## src/rtl/spi_byte_phy.sv

```systemverilog
// SPI mode-0 (CPOL=0, CPHA=0, MSB first) byte-level slave PHY with pin synchronisers.
// Define SPI_PHY_BIT_ERR_EN to build the sticky framing/setup error flag on bit_err.
module spi_byte_phy #(
  parameter int SYNC_STAGES = 2,
  parameter int BITS        = 8
) (
  input  logic            clk,
  input  logic            rst,
  input  logic            SCLK,
  input  logic            SS,
  input  logic            MOSI,
  output logic            MISO,
  output logic            miso_oe,
  input  logic [BITS-1:0] tx_data,
  output logic            tx_load,
  output logic [BITS-1:0] rx_byte,
  output logic            rx_valid,
  output logic            frame_start,
  output logic            frame_end,
  output logic            busy,
  output logic            bit_err
);
  localparam int         CW    = $clog2(BITS + 1);
  localparam logic [2:0] FLUSH = 3'(SYNC_STAGES + 1);

  typedef enum logic {IDLE, ACTIVE} state_t;

  state_t                 state_q, state_d;
  logic [SYNC_STAGES-1:0] sclk_sync_q, sclk_sync_d;
  logic [SYNC_STAGES-1:0] ss_sync_q, ss_sync_d;
  logic [SYNC_STAGES-1:0] mosi_sync_q, mosi_sync_d;
  logic                   sclk_hist_q, ss_hist_q;
  logic [2:0]             flush_q, flush_d;
  logic [CW-1:0]          bit_cnt_q, bit_cnt_d;
  logic [BITS-2:0]        rx_sr_q, rx_sr_d;
  logic [BITS-1:0]        tx_sr_q, tx_sr_d;
  logic [BITS-1:0]        rx_byte_q, rx_byte_d;
  logic                   byte_done_q, byte_done_d;
  logic                   miso_q, miso_d, oe_q, oe_d, busy_q, busy_d;
  logic                   tx_load_q, tx_load_d, rx_valid_q, rx_valid_d;
  logic                   fs_q, fs_d, fe_q, fe_d;
  logic                   sclk_s, ss_s, mosi_s, armed;
  logic                   sclk_rise, sclk_fall, ss_rise, ss_fall;
  logic [BITS-1:0]        rx_shifted;
`ifdef SPI_PHY_BIT_ERR_EN
  logic                   bit_err_q, bit_err_d;
  logic [1:0]             setup_q, setup_d;
`endif

  assign sclk_s = sclk_sync_q[SYNC_STAGES-1];
  assign ss_s   = ss_sync_q[SYNC_STAGES-1];
  assign mosi_s = mosi_sync_q[SYNC_STAGES-1];
  // After reset the SS chain is flushed before falls count, so an SS already low is not a frame start.
  assign armed     = (flush_q == FLUSH);
  assign sclk_rise = sclk_s & ~sclk_hist_q;
  assign sclk_fall = ~sclk_s & sclk_hist_q;
  assign ss_rise   = ss_s & ~ss_hist_q;
  assign ss_fall   = armed & ~ss_s & ss_hist_q;
  assign rx_shifted = {rx_sr_q, mosi_s};

  always_comb begin
    sclk_sync_d = {sclk_sync_q[SYNC_STAGES-2:0], SCLK};
    ss_sync_d   = {ss_sync_q[SYNC_STAGES-2:0], SS};
    mosi_sync_d = {mosi_sync_q[SYNC_STAGES-2:0], MOSI};
    flush_d     = armed ? flush_q : flush_q + 3'd1;
    state_d     = state_q;
    bit_cnt_d   = bit_cnt_q;
    rx_sr_d     = rx_sr_q;
    tx_sr_d     = tx_sr_q;
    rx_byte_d   = rx_byte_q;
    byte_done_d = byte_done_q;
    miso_d      = miso_q;
    oe_d        = oe_q;
    busy_d      = busy_q;
    tx_load_d   = 1'b0;
    rx_valid_d  = 1'b0;
    fs_d        = 1'b0;
    fe_d        = 1'b0;
    case (state_q)
      IDLE: begin
        if (ss_fall) begin
          state_d     = ACTIVE;
          fs_d        = 1'b1;
          tx_load_d   = 1'b1;
          tx_sr_d     = tx_data;
          miso_d      = tx_data[BITS-1];
          busy_d      = 1'b1;
          oe_d        = 1'b1;
          bit_cnt_d   = '0;
          byte_done_d = 1'b0;
          rx_sr_d     = '0;
        end
      end
      ACTIVE: begin
        if (ss_rise) begin
          state_d   = IDLE;
          fe_d      = 1'b1;
          busy_d    = 1'b0;
          oe_d      = 1'b0;
          miso_d    = 1'b0;
          bit_cnt_d = '0;
        end else if (sclk_rise) begin
          rx_sr_d = rx_shifted[BITS-2:0];
          if (bit_cnt_q == CW'(BITS - 1)) begin
            rx_byte_d   = rx_shifted;
            rx_valid_d  = 1'b1;
            bit_cnt_d   = '0;
            byte_done_d = 1'b1;
          end else begin
            bit_cnt_d = bit_cnt_q + CW'(1);
          end
        end else if (sclk_fall) begin
          if (bit_cnt_q == '0 && byte_done_q) begin
            tx_load_d = 1'b1;
            tx_sr_d   = tx_data;
            miso_d    = tx_data[BITS-1];
          end else if (bit_cnt_q != '0) begin
            // A fall before the first rise (SCLK idled high at SS fall) has no bit to advance past.
            tx_sr_d = tx_sr_q << 1;
            miso_d  = tx_sr_q[BITS-2];
          end
        end
      end
      default: state_d = IDLE;
    endcase
`ifdef SPI_PHY_BIT_ERR_EN
    bit_err_d = bit_err_q;
    setup_d   = (setup_q != 2'd0) ? setup_q - 2'd1 : 2'd0;
    if (state_q == IDLE && ss_fall) begin
      bit_err_d = 1'b0;
      setup_d   = 2'd2;
    end else if (state_q == ACTIVE) begin
      if (ss_rise) begin
        if (bit_cnt_q != '0) bit_err_d = 1'b1;
      end else if (sclk_rise && setup_q != 2'd0) begin
        bit_err_d = 1'b1;
      end
    end
`endif
  end

  always_ff @(posedge clk or negedge rst) begin
    if (!rst) begin
      state_q     <= IDLE;
      sclk_sync_q <= '0;
      ss_sync_q   <= '1;
      mosi_sync_q <= '0;
      sclk_hist_q <= 1'b0;
      ss_hist_q   <= 1'b1;
      flush_q     <= 3'd0;
      bit_cnt_q   <= '0;
      rx_sr_q     <= '0;
      tx_sr_q     <= '0;
      rx_byte_q   <= '0;
      byte_done_q <= 1'b0;
      miso_q      <= 1'b0;
      oe_q        <= 1'b0;
      busy_q      <= 1'b0;
      tx_load_q   <= 1'b0;
      rx_valid_q  <= 1'b0;
      fs_q        <= 1'b0;
      fe_q        <= 1'b0;
`ifdef SPI_PHY_BIT_ERR_EN
      bit_err_q   <= 1'b0;
      setup_q     <= 2'd0;
`endif
    end else begin
      state_q     <= state_d;
      sclk_sync_q <= sclk_sync_d;
      ss_sync_q   <= ss_sync_d;
      mosi_sync_q <= mosi_sync_d;
      sclk_hist_q <= sclk_s;
      ss_hist_q   <= ss_s;
      flush_q     <= flush_d;
      bit_cnt_q   <= bit_cnt_d;
      rx_sr_q     <= rx_sr_d;
      tx_sr_q     <= tx_sr_d;
      rx_byte_q   <= rx_byte_d;
      byte_done_q <= byte_done_d;
      miso_q      <= miso_d;
      oe_q        <= oe_d;
      busy_q      <= busy_d;
      tx_load_q   <= tx_load_d;
      rx_valid_q  <= rx_valid_d;
      fs_q        <= fs_d;
      fe_q        <= fe_d;
`ifdef SPI_PHY_BIT_ERR_EN
      bit_err_q   <= bit_err_d;
      setup_q     <= setup_d;
`endif
    end
  end

  assign MISO        = miso_q;
  assign miso_oe     = oe_q;
  assign tx_load     = tx_load_q;
  assign rx_byte     = rx_byte_q;
  assign rx_valid    = rx_valid_q;
  assign frame_start = fs_q;
  assign frame_end   = fe_q;
  assign busy        = busy_q;
`ifdef SPI_PHY_BIT_ERR_EN
  assign bit_err     = bit_err_q;
`else
  assign bit_err     = 1'b0;
`endif
endmodule

```

## config.mk

```make
export PLATFORM = asap7
export DESIGN_NAME = spi_byte_phy
export DESIGN_NICKNAME = d
export VERILOG_FILES = /design/src/rtl/spi_byte_phy.sv
export SDC_FILE = /design/constraint.sdc
export NUM_CORES = 1
export LEC_CHECK = 0
export CORE_MARGIN = 1.2
export CORE_UTILIZATION = 50
export CORNER = TC
export CTS_CLUSTER_SIZE = 12
export DETAILED_ROUTE_END_ITERATION = 12
export DONT_BUFFER_PORTS = 1
export PLACE_DENSITY_LB_ADDON = 0.2
export SLEW_MARGIN = 20
export SYNTH_ARGS = -nofsm -noshare
export SYNTH_HDL_FRONTEND = slang
export SYNTH_SLANG_ARGS = --single-unit
```

## constraint.sdc

```tcl
# times in ps, capacitances in fF
create_clock -name clk -period 300 [get_ports clk]
set_input_delay 15 -clock clk [delete_from_list [all_inputs] [get_ports clk]]
set_output_delay 15 -clock clk [all_outputs]
set_load 1 [all_outputs]
```

# Word level (Yosys, flattened, before mapping)
# Index checks and enable logic that the tools add are counted.
dict set report totals {
  reg_bits 45
  latch_bits 0
  ram_bits 0
  mem_bits_ro 0
  output_inout_bits 16
  elab_cells 101
  memories 0
}
dict set report classes {
  addsub 2
  multipliers 0
  div_mod_pow 0
  n_lt_le_gt_ge 0
  n_eq_ne 14
  shift 0
  muxes 46
  bitwise 11
  reduce_logical 10
}
# cell count
set op_table {}
lappend op_table {{$mux W7} 9}
lappend op_table {{$pmux W7 S2} 2}
lappend op_table {{$mux W1} 25}
lappend op_table {{$mux W4} 4}
lappend op_table {{$reduce_and A4 Y1} 3}
lappend op_table {{$pmux W1 S2} 5}
lappend op_table {{$ne A3 B1 Y1 const B} 3}
lappend op_table {{$ne A2 B1 Y1 const B} 4}
lappend op_table {{$pmux W4 S2} 1}
lappend op_table {{$ne A2 B2 Y1 const B} 3}
lappend op_table {{$not A1 Y1} 6}
lappend op_table {{$and A1 B1 Y1} 5}
lappend op_table {{$reduce_and A5 Y1} 1}
lappend op_table {{$add A4 B1 Y4 const B} 1}
lappend op_table {{$eq A4 B3 Y1 const B} 1}
lappend op_table {{$logic_not A4 Y1} 1}
lappend op_table {{$ne A4 B1 Y1 const B} 1}
lappend op_table {{$reduce_and A2 Y1} 2}
lappend op_table {{$reduce_bool A4 Y1} 1}
lappend op_table {{$add A3 B1 Y3 const B} 1}
lappend op_table {{$eq A3 B2 Y1 const B} 1}
lappend op_table {{$ne A3 B2 Y1 const B} 1}
lappend op_table {{$reduce_and A3 Y1} 1}
lappend op_table {{$logic_and A1 B1 Y1} 1}

# Depth between registers and ports, before layout
# Gate-level depths: netlist of the first run.
dict set report logic_depth {
  ltp_word 7
  depth_mapped 7
  mapped_depth_nobuf 5
}

# Least setup slack after synthesis of the first run
# No wires, ideal clock.
dict set report synth_path {
  path_type {register to register}
  startpoint {register ss_sync_q[1]}
  endpoint {register bit_cnt_q[2]}
  setup_ps 21.5
  arrival_time_ps 237.2
  t_required_ps 278.5
  slack_ps 41.3
  stages_incl_launch_ff 7
  period_less_slack_ps 258.7
  cell_sequence {DFFASRHQNx1 INVx4 OR4x2 OR3x1 BUFx6f NAND3x1 AO32x1}
}
dict set report synth_between {
  elab_chain_cells 5
  elab_cells_between_ends 9
  classes_between {eq/ne: 2; mux: 2; bitwise: 4; reduce/logical: 1}
}
# item line
set synth_lines {}
lappend synth_lines {{start: declaration} 30} ;# logic [SYNC_STAGES-1:0] ss_sync_q, ss_sync_d;
lappend synth_lines {{start signal: assignment} 170} ;# ss_sync_q <= ss_sync_d;
lappend synth_lines {{$not A1 Y1} 58} ;# assign ss_fall = armed & ~ss_s & ss_hist_q;
lappend synth_lines {{$and A1 B1 Y1 (2 in series)} 58}
lappend synth_lines {{$ne A2 B2 Y1 (no line)} -}
lappend synth_lines {{$reduce_and A2 Y1 (no line)} -}
lappend synth_lines {{end signal: assignment} 175} ;# bit_cnt_q <= bit_cnt_d;
lappend synth_lines {{end: declaration} 34} ;# logic [CW-1:0] bit_cnt_q, bit_cnt_d;
# Parallel ways exist; a longest one is shown, timed or not.
# A chain may end at the register's enable or synchronous reset.

# Final worst setup path of the first run
dict set report layout_path {
  startpoint {register bit_cnt_q[2]}
  endpoint {register tx_sr_q[5]}
}
dict set report layout_between {
  elab_chain_cells 7
  elab_cells_between_ends 10
  classes_between {eq/ne: 1; mux: 5; reduce/logical: 4}
}
# item line
set layout_lines {}
lappend layout_lines {{$logic_not A4 Y1} 113} ;# if (bit_cnt_q == '0 && byte_done_q) begin
lappend layout_lines {{$logic_and A1 B1 Y1} 113}
lappend layout_lines {{$mux W7} 113}
lappend layout_lines {{$mux W7} 112} ;# end else if (sclk_fall) begin
lappend layout_lines {{$mux W7} 102} ;# end else if (sclk_rise) begin
lappend layout_lines {{$mux W7} 95} ;# if (ss_rise) begin
lappend layout_lines {{$pmux W7 S2} 79} ;# case (state_q)
lappend layout_lines {{end signal: assignment} 177} ;# tx_sr_q <= tx_sr_d;
lappend layout_lines {{end: declaration} 36} ;# logic [BITS-1:0] tx_sr_q, tx_sr_d;
# Parallel ways exist; a longest one is shown, timed or not. The select of a mux whose other input is x is not followed.

==> results of run 1 <==
[worst paths after layout]
path                                 from  cells after the start        endpoint  slack [ps]
max                          bit_cnt_q[2]                      6      tx_sr_q[5]          15
min                            tx_data[0]                      5      tx_sr_q[0]           4
max reg2reg                  bit_cnt_q[2]                      6      tx_sr_q[5]          15
min reg2reg                mosi_sync_q[0]                      1  mosi_sync_q[1]          41
max in group asynchronous             rst                      2       ss_hist_q         204
min in group asynchronous             rst                      2      tx_sr_q[2]           6
[kinds of logic after synthesis]
group / Yosys count / share of synthesized area (%)
AOI/OAI and AO/OA: 51 / 19.8
xor gates and xnor gates: 1 / 0.537
buffers and inverters: 41 / 7.91
DFF: 45 / 57.2
other: 2 / 0.293
and+or+nand+nor: 46 / 14.3
[metal layers]
layer	global-route usage [%]	vias to the layer above	routed length [um]
M4	2.22	22	38
M3	11.4	93	225
M5	2.43	0	18
M7	0	-	0
M2	13.0	1052	178
M6	0	0	0
M1	-	714	-
[final cells by class]
type                    count  area (sq um)  share of cell area [%]
clock buffers               8         0.846                    2.35
inverters                  31          1.40                    3.89
multi-input cells          98          10.3                    28.7
flip-flops and latches     45          17.1                    47.4
well taps                  56          1.63                    4.54
tie cells                  46          2.01                    5.59
repair buffers             36          2.68                    7.46
[cells in the final DEF (no fill, tap or decap), types with 7 or more instances in the layout]
master and count:
AND3x1 10, DFFASRHQNx1 45, TIEHIx1 45, AO21x1 8, OA21x2 15, NAND2x1 10
NOR2x1 8, INVx1 30, OAI22x1 7, AOI21x1 12, BUFx2 38
[cells in the mapped netlist (2+ instances only)]
cell,count,area share [%]
OAI22x1,7,3.4
BUFx6f,2,0.98
OA21x2,15,5.1
DFFASRHQNx1,45,57
AOI21x1,12,4.7
INVx1,30,4.4
OAI21x1,4,1.6
NOR2x1,8,2.3
BUFx3,3,0.88
AO21x1,8,2.3
AND3x1,10,2.9
AO32x1,3,1.2
NAND2x1,10,2.9
BUFx2,4,0.98
OR3x1,5,1.5
AND2x2,3,0.88
OR2x2,4,1.2
[report_power, final]
part,switching (W),total (W),internal (W)
Sequential,0.0000151,0.000164,0.000148
Combinational,0.0000434,0.0000869,0.0000435
Clock,0.0000549,0.000103,0.0000480
[repair_timing]
item	in CTS	in global routing
endpoints found under the hold margin	56	1
hold buffers	31	1
resized for setup	0	0
[sequential cells by signal, indices dropped and copies added (netlist names)]
name         flops
MISO             1
bit_cnt_q        4
busy             1
byte_done_q      1
flush_q          3
frame_end        1
frame_start      1
mosi_sync_q      2
rx_byte          8
rx_sr_q          7
rx_valid         1
sclk_hist_q      1
sclk_sync_q      2
ss_hist_q        1
ss_sync_q        2
state_q          1
tx_load          1
tx_sr_q          7
[through the flow]
stage / utilization, % / instances
after floorplan: - / 230
after global placement: 56.6 / 280
after detailed placement: 56.6 / 280
after CTS: 61.9 / 319
after global routing: 62.0 / 320
final: 62.0 / 320
[critical path: stages (launching register included)]
cell and delay [ps]:
DFFASRHQNx1 80, AND4x1 43, AO21x1 66, NOR2x1 23, AO21x1 26, BUFx2 20
OA21x2 23
==> impl_metrics.py, run 1 <==
metrics = {
    "grt": {
        "grt_max_degree": 46,
        "grt_usage_pct": 5.91,
        "gr-total-overflow": 0,
        "grt_pass1_vias": 1780,
        "grt_pass1_wl_um": 776,
    },
    "timing": {
        "post-route-min-period_ps": 285,
        "tns_ps": 0,
        "finalSetupViolCount": 0,
        "slew_violations": 0,
        "fin_skew_ps": 5.30,
        "period_share_pct": 95.1,
        "fmax_ghz": 3.50,
        "max_slew_margin_pct": 37.0,
        "tightest_slew_ps": 202,
        "rsz0062_at_grt": "false",
        "setup_ws_ps": 14.6,
        "fin_hold_ws_ps": 4.27,
        "hold_viol_final": 0,
    },
    "die": {
        "die_h_um": 10.1,
        "core_sq_um": 58.0,
        "die_area_sq_um": 103,
        "start_util_pct": 51.5,
        "die_w_um": 10.1,
        "io_pins": 29,
        "num_rows": 28,
    },
    "cells_and_area": {
        "nets": 276,
        "finalInstanceArea_sq_um": 36.0,
        "drive_above_1_share_pct": 27.3,
        "nFillCells": 337,
        "diodes": 0,
        "syn2layout_area_growth_pct": 20.5,
    },
    "clocking": {
        "cts.sinks": 45,
        "cts_setup_buffers": 0,
        "path_clk_slew_ps": 40,
        "insertion_delay_ps": 55,
        "cts_tree": "done",
        "cts.htree.levels": 2,
        "cts_buffers": 5,
        "clock_path_buffers": 2,
        "cts_root_buf": "BUFx2",
    },
    "logic_synthesis": {
        "netlist-cell-type-count": 30,
        "ys_ff_latch": 45,
        "ys.warnings.count": 1,
        "syn-cell-area_sq_um": 29.8,
        "synthFlopType": "DFFASRHQNx1",
        "synthArstFlopShare_pct": 100,
        "ys_seq_area_share_pct": 57.2,
        "syn_area_per_cell_sq_um": 0.160,
        "syn_inst": 186,
    },
    "run_status": {
        "status": "finished, final reports clean",
    },
    "routing": {
        "wl_um": 461,
        "vias": 1881,
        "detail_route.vias_per_cell": 5.88,
        "drc": 0,
        "avgRoutedWirePerCell_um": 1.44,
        "drtIter0Drc": 66,
        "drt-pass1-iter-count": 4,
        "ant_nets": 0,
    },
    "placement": {
        "portBuffers": 0,
        "postPlaceCellArea_sq_um": 32.8,
        "gp_congestion": 0.518,
        "post-place-ws_ps": 20.3,
        "dpl.hpwl_um": 321,
    },
    "setup_path": {
        "critPathRequiredTime_ps": 354,
        "worstPathMaxFanout": 13,
        "crit_path_start_kind": "register",
        "crit_arrival_ps": 339,
        "cp-end-kind": "register",
        "crit_type": "reg -> reg",
    },
    "pwr": {
        "ir_drop_v": 0.00213,
        "power.leakage_nw": 22.0,
        "p_per_area_mw_per_mm2": 9820,
        "p_total_w": 0.000353,
    },
    "hold_path": {
        "min_path_type": "in -> reg",
    },
    "job": {
        "maxCapViolCount": 0,
    },
}
Power figures use the tool's default switching activity.
==> run 2: changes to the inputs <==
--- a/config.mk
+++ b/config.mk
@@ -12,6 +12,7 @@
 export DETAILED_ROUTE_END_ITERATION = 12
 export DONT_BUFFER_PORTS = 1
 export PLACE_DENSITY_LB_ADDON = 0.2
+export SETUP_SLACK_MARGIN = 40.0
 export SLEW_MARGIN = 20
 export SYNTH_ARGS = -nofsm -noshare
 export SYNTH_HDL_FRONTEND = slang
==> run 2 against run 1 <==
Against the previous run: critical endpoint is now bit_cnt_q[2]; wire length grew 3.9%; critical path depth is 1 lower; largest cell class unchanged; critical path type unchanged; setup slack better by 28 ps; combinational power rose by 0.7%; die area did not move; cell area grew 2.9%.
==> impl_metrics.py, run 2 (synthesis results as in run 1) <==
metrics = {
    "clocking": {
        "cts_tree": "done",
        "insertion_delay_ps": 56,
        "cts_buffers": 5,
        "path_clk_slew_ps": 37,
        "cts.sinks": 45,
        "cts_root_buf": "BUFx2",
        "cts.htree.levels": 2,
        "clock_path_buffers": 2,
    },
    "cells_and_area": {
        "final_cell_mix": "DFFASRHQNx1, TIEHIx1, BUFx2, INVx1, OA21x2",
        "nFillCells": 334,
        "drive_above_1_share_pct": 31.0,
        "final_util_pct": 63.8,
        "diodes": 0,
        "largest_reg_flops": 8,
        "syn2layout_area_growth_pct": 24.0,
        "nets": 286,
        "finalInstanceArea_sq_um": 37.0,
    },
    "routing": {
        "drt-pass1-iter-count": 3,
        "route.m3.wl_um": 242,
        "drc": 0,
        "avgRoutedWirePerCell_um": 1.45,
        "detail_route.vias_per_cell": 5.81,
        "wl_um": 479,
        "ant_nets": 0,
        "vias": 1918,
        "dr.max_layer_used": "M5",
        "route.m4.wl_um": 36,
        "drtIter0Drc": 33,
        "wl_m2_um": 178,
    },
    "timing": {
        "slew_violations": 0,
        "fin_skew_ps": 5.54,
        "fin_hold_ws_ps": 4.88,
        "fmax_ghz": 3.89,
        "post-route-min-period_ps": 257,
        "rsz0062_at_grt": "true",
        "finalSetupViolCount": 0,
        "period_share_pct": 85.8,
        "tns_ps": 0,
        "hold_viol_final": 0,
        "tightest_slew_ps": 199,
        "max_slew_margin_pct": 37.9,
    },
    "grt": {
        "grt_pass1_wl_um": 792,
        "grt_pass1_vias": 1817,
        "gr-total-overflow": 0,
        "grt_usage_pct": 6.09,
        "grt_max_degree": 46,
    },
    "setup_path": {
        "crit_path_start_kind": "register",
        "crit_type": "reg -> reg",
        "slowest_stage": "DFFASRHQNx1",
        "critPathRequiredTime_ps": 354,
        "cp-end-kind": "register",
        "cp-startpoint": "flush_q[2]",
        "crit_arrival_ps": 311,
        "r2r-start": "flush_q[2]",
        "cp_common_cell": "AO32x1",
        "path_buf_inv": 1,
        "cp_slowest_stage_delay_ps": 69,
        "crit_chain": "INVx1 -> OR4x2 -> OR3x2 -> AO32x1 -> AO32x1",
        "worst_path_dominant_cell_family": "simple AND/OR/NAND/NOR gates",
        "worstPathMaxFanout": 6,
    },
    "hold_path": {
        "worst_hold_startpoint": "SCLK",
        "min_path_type": "in -> reg",
    },
    "placement": {
        "postPlaceCellArea_sq_um": 32.8,
        "dpl.hpwl_um": 321,
        "portBuffers": 0,
        "gp_congestion": 0.518,
    },
    "die": {
        "num_rows": 28,
        "die_w_um": 10.1,
        "core_sq_um": 58.0,
        "die_h_um": 10.1,
        "io_pins": 29,
        "start_util_pct": 51.5,
        "die_area_sq_um": 103,
    },
    "pwr": {
        "p_per_area_mw_per_mm2": 9560,
        "power.leakage_nw": 23.7,
        "ir_drop_v": 0.00223,
    },
    "job": {
        "maxCapViolCount": 0,
    },
    "run_status": {
        "status": "finished, final reports clean",
    },
}
==> run 2: per-stage QoR <==
| stage | cells | setup WS (ps) | power, W |
|---|---|---|---|
| 3_5_place_dp | 280 | 20.3 | 0.000239 |
| 5_1_grt | 330 | 36.5 | 0.000365 |
| 2_1_floorplan | 230 | 41.3 | 0.000236 |
| 4_1_cts | 328 | 41.4 | 0.000354 |
| 6_report | 330 | 42.7 | 0.000354 |
| 3_3_place_gp | 280 | 24.3 | 0.000238 |
==> run 2: cell type report <==
type | count | area (sq um) | area share (%)
well taps | 56 | 1.63 | 4.41
repair buffers | 46 | 3.56 | 9.61
inverters | 31 | 1.40 | 3.78
clock buffers | 8 | 0.846 | 2.29
flip-flops and latches | 45 | 17.1 | 46.1
tie cells | 46 | 2.01 | 5.44
multi-input cells | 98 | 10.5 | 28.4
==> run 2: worst paths after layout <==
kind                                  endpoint  slack [ps]  cells past startpoint
worst max-delay path              bit_cnt_q[2]          43                      5
worst min-delay path            sclk_sync_q[0]           5                      4
worst max register to register    bit_cnt_q[2]          43                      5
worst min register to register  mosi_sync_q[1]          42                      1
max in group asynchronous         ss_sync_q[1]         203                      2
min in group asynchronous           tx_sr_q[4]           6                      2
==> run 2: what timing repair did <==
item	4_1_cts	5_1_grt
endpoints found under the setup margin	16	8
hold endpoints to repair	56	1
resized for setup	2	1
pin swaps	2	3
setup buffers	9	1
hold buffers	31	1
==> run 2: report_power, final <==
group          internal (W)  switching, W
sequential         0.000148     0.0000145
clock             0.0000480     0.0000552
combinational     0.0000436     0.0000439
==> run 2: layer usage <==
layer | global-route usage (%) | vias to the layer above
M1 | - | 733
M6 | 0 | 0
M7 | 0 | -
M3 | 12.4 | 86
M2 | 12.7 | 1075
M4 | 2.14 | 24
M5 | 2.64 | 0
==> run 2: worst min-delay path, delay by kind of cell <==
| family | cells | cell delay [ps] |
|---|---|---|
| buffers and inverters | 4 | 66 |
==> run 3: changes to the inputs <==
--- a/config.mk
+++ b/config.mk
@@ -5,6 +5,7 @@
 export SDC_FILE = /design/constraint.sdc
 export NUM_CORES = 1
 export LEC_CHECK = 0
+export ABC_AREA = 1
 export CORE_MARGIN = 1.2
 export CORE_UTILIZATION = 50
 export CORNER = TC
==> run 3 against run 2 <==
Against the previous run: global-route usage fell by 0.12 points; core utilization up 0.79 points; clock skew is 0.84 ps higher; combinational power rose by 78%; maximum frequency increased by 2.7%; critical path depth rose by 3; hold slack lost 1.5 ps; critical endpoint is now tx_sr_q[1].
==> impl_metrics.py, run 3 <==
metrics = {
    "routing": {
        "wl_m2_um": 202,
        "ant_nets": 0,
        "route.m4.wl_um": 29,
        "vias": 2043,
        "wl_um": 502,
        "drc": 0,
        "drtIter0Drc": 55,
        "avgRoutedWirePerCell_um": 1.38,
        "drt-pass1-iter-count": 2,
        "route.m3.wl_um": 256,
        "detail_route.vias_per_cell": 5.60,
    },
    "setup_path": {
        "critPathRequiredTime_ps": 339,
        "cp-end-kind": "register",
        "cp_slowest_stage_delay_ps": 88,
        "cp.depth": 8,
        "worstPathMaxFanout": 7,
        "path_buf_inv": 4,
        "reg2reg_depth": 8,
        "worst_path_dominant_cell_family": "flip-flops",
        "slowest_stage": "DFFASRHQNx1",
        "crit_chain": "INVx8 -> OAI21x1 -> BUFx6f -> INVx3 -> AOI21x1 -> BUFx6f -> OAI21x1 -> OAI21x1",
        "crit_type": "reg -> reg",
        "crit_path_start_kind": "register",
        "cp_common_cell": "OAI21x1",
        "crit_arrival_ps": 289,
    },
    "timing": {
        "hold_viol_final": 0,
        "slew_violations": 0,
        "post-route-min-period_ps": 251,
        "rsz0062_at_grt": "false",
        "fmax_ghz": 3.99,
        "tns_ps": 0,
        "period_share_pct": 83.5,
        "fin_skew_ps": 6.38,
        "finalSetupViolCount": 0,
        "max_slew_margin_pct": 37.4,
        "tightest_slew_ps": 200,
        "setup_ws_ps": 49.5,
    },
    "logic_synthesis": {
        "synth_xor_area_share_pct": 0,
        "synth_most_common_cell": "DFFASRHQNx1",
        "synth_compound_area_share_pct": 22.4,
        "ys_top_cells_by_count": "DFFASRHQNx1, INVx1, OAI21x1",
        "syn-cell-area_sq_um": 32.0,
        "synthFlopType": "DFFASRHQNx1",
        "ys_seq_area_share_pct": 53.4,
        "synth_top_area_share_pct": 53.4,
        "synth_fa_ha_area_share_pct": 0,
        "syn_area_per_cell_sq_um": 0.156,
        "yosysTopAreaCell": "DFFASRHQNx1",
        "synth_comb_area_leader": "compound AO/OA/AOI/OAI gates",
        "synthSimpleGateAreaFrac_pct": 14.8,
        "synthArstFlopShare_pct": 100,
        "syn_inst": 205,
        "netlist-cell-type-count": 26,
        "ys_ff_latch": 45,
        "synthTopCellsByArea": "DFFASRHQNx1, OAI21x1, NAND2x1",
        "ys.warnings.count": 1,
    },
    "run_status": {
        "status": "finished, final reports clean",
    },
    "clocking": {
        "path_clk_slew_ps": 46,
        "cts_buffers": 5,
        "cts.sinks": 45,
        "cts.htree.levels": 2,
        "clock_path_buffers": 2,
        "cts_tree": "done",
        "insertion_delay_ps": 58,
        "cts_root_buf": "BUFx2",
    },
    "die": {
        "start_util_pct": 51.4,
        "io_pins": 29,
        "die_h_um": 10.4,
        "die_area_sq_um": 108,
        "core_sq_um": 62.2,
        "die_w_um": 10.4,
        "num_rows": 29,
    },
    "cells_and_area": {
        "drive_above_1_share_pct": 28.7,
        "nets": 319,
        "diodes": 0,
        "multiInputGateArea_sq_um": 11.9,
        "mostFrequentLayoutCell": "BUFx2",
        "nFillCells": 339,
        "largest_reg_flops": 8,
        "seq_area_sq_um": 17.1,
        "final_cell_mix": "BUFx2, DFFASRHQNx1, TIEHIx1, INVx1, OAI21x1",
        "syn2layout_area_growth_pct": 25.6,
    },
    "job": {
        "maxCapViolCount": 0,
    },
    "hold_path": {
        "hold_path_depth": 5,
        "min_path_type": "in -> reg",
    },
    "pwr": {
        "power.leakage_nw": 26.8,
        "p_total_w": 0.000439,
        "p_int_w": 0.000253,
        "p_clk_share_pct": 22.4,
        "p_switching_w": 0.000186,
        "p_sw_share_pct": 42.3,
        "ir_drop_v": 0.00303,
        "p_per_area_mw_per_mm2": 10900,
        "pwr-share-seq_pct": 41.9,
        "pwr-share-comb_pct": 35.6,
    },
    "placement": {
        "dpl.hpwl_um": 332,
        "post-place-ws_ps": 33.6,
        "portBuffers": 0,
        "gp_congestion": 0.558,
    },
    "grt": {
        "grt_pass1_vias": 1933,
        "grt_max_degree": 46,
        "grt_pass1_wl_um": 850,
        "gr-total-overflow": 0,
        "grt_usage_pct": 5.97,
    },
}
## run 3: per-layer routing
layer	vias to the layer above	GRT usage, %	share of wire, %
M7	-	0	0
M6	0	0	0
M5	0	1.60	3.0
M4	18	2.24	5.8
M3	70	12.2	51
M2	1159	13.0	40
M1	796	-	-
## run 3: through the flow
step / cell area [sq um] / cells / hold slack [ps] / utilization [%]
floorplan: 33.9 / 249 / -11.7 / -
global placement: 35.1 / 305 / -5.42 / 56.5
detailed placement: 35.1 / 305 / -6.53 / 56.5
CTS: 39.4 / 358 / 1.62 / 63.5
global route: 40.2 / 365 / 0.530 / 64.6
finish: 40.2 / 365 / 3.36 / 64.6
## run 3: cells by family (layout without fill, tap and decap cells)
group | after synthesis | in the layout
other | 2 | 46
DFF | 45 | 45
AOI/OAI and AO/OA | 62 | 62
buffers and inverters | 48 | 106
and+or+nand+nor | 48 | 48
## run 3: worst register-to-register path, stage by stage, from the launching register on
cell         delay [ps]
DFFASRHQNx1          88
INVx8                15
OAI21x1              16
BUFx6f               25
INVx3                 8
AOI21x1              25
BUFx6f               30
OAI21x1              13
OAI21x1              10
## run 3: path summary, 6_finish.rpt
path | from | to | slack (ps)
worst max-delay path | state_q | tx_sr_q[1] | 49
worst min-delay path | tx_data[4] | tx_sr_q[4] | 3
worst max register to register | state_q | tx_sr_q[1] | 49
worst min register to register | sclk_sync_q[0] | sclk_sync_q[1] | 42
max in group asynchronous | rst | ss_sync_q[0] | 206
min in group asynchronous | rst | rx_byte[4] | 6
## run 3: final cells by class
type                       instances  share of cell area [%]
clock inverter                     2                   0.508
clock buffer                       6                    1.42
timing repair buffer              56                    11.4
inverter                          42                    5.30
tie                               46                    5.01
tap                               58                    4.21
multi-input combinational        110                    29.7
sequential                        45                    42.5
## run 3: power by group through the flow
stage / combinational, W / clock (W) / sequential [W]
floorplan: 0.000130 / 0 / 0.000184
global placement: 0.000136 / 0 / 0.000188
detailed placement: 0.000137 / 0 / 0.000188
CTS: 0.000152 / 0.000100 / 0.000183
global route: 0.000167 / 0.000104 / 0.000186
finish: 0.000156 / 0.0000985 / 0.000184
## run 3: repair_timing
action                                 4_1_cts  5_1_grt
pin swaps                                    2        1
endpoints found under the hold margin       56        0
setup buffers                                4        7
hold buffers                                41        0
resized for setup                            2        3
setup endpoints to repair                   14       15
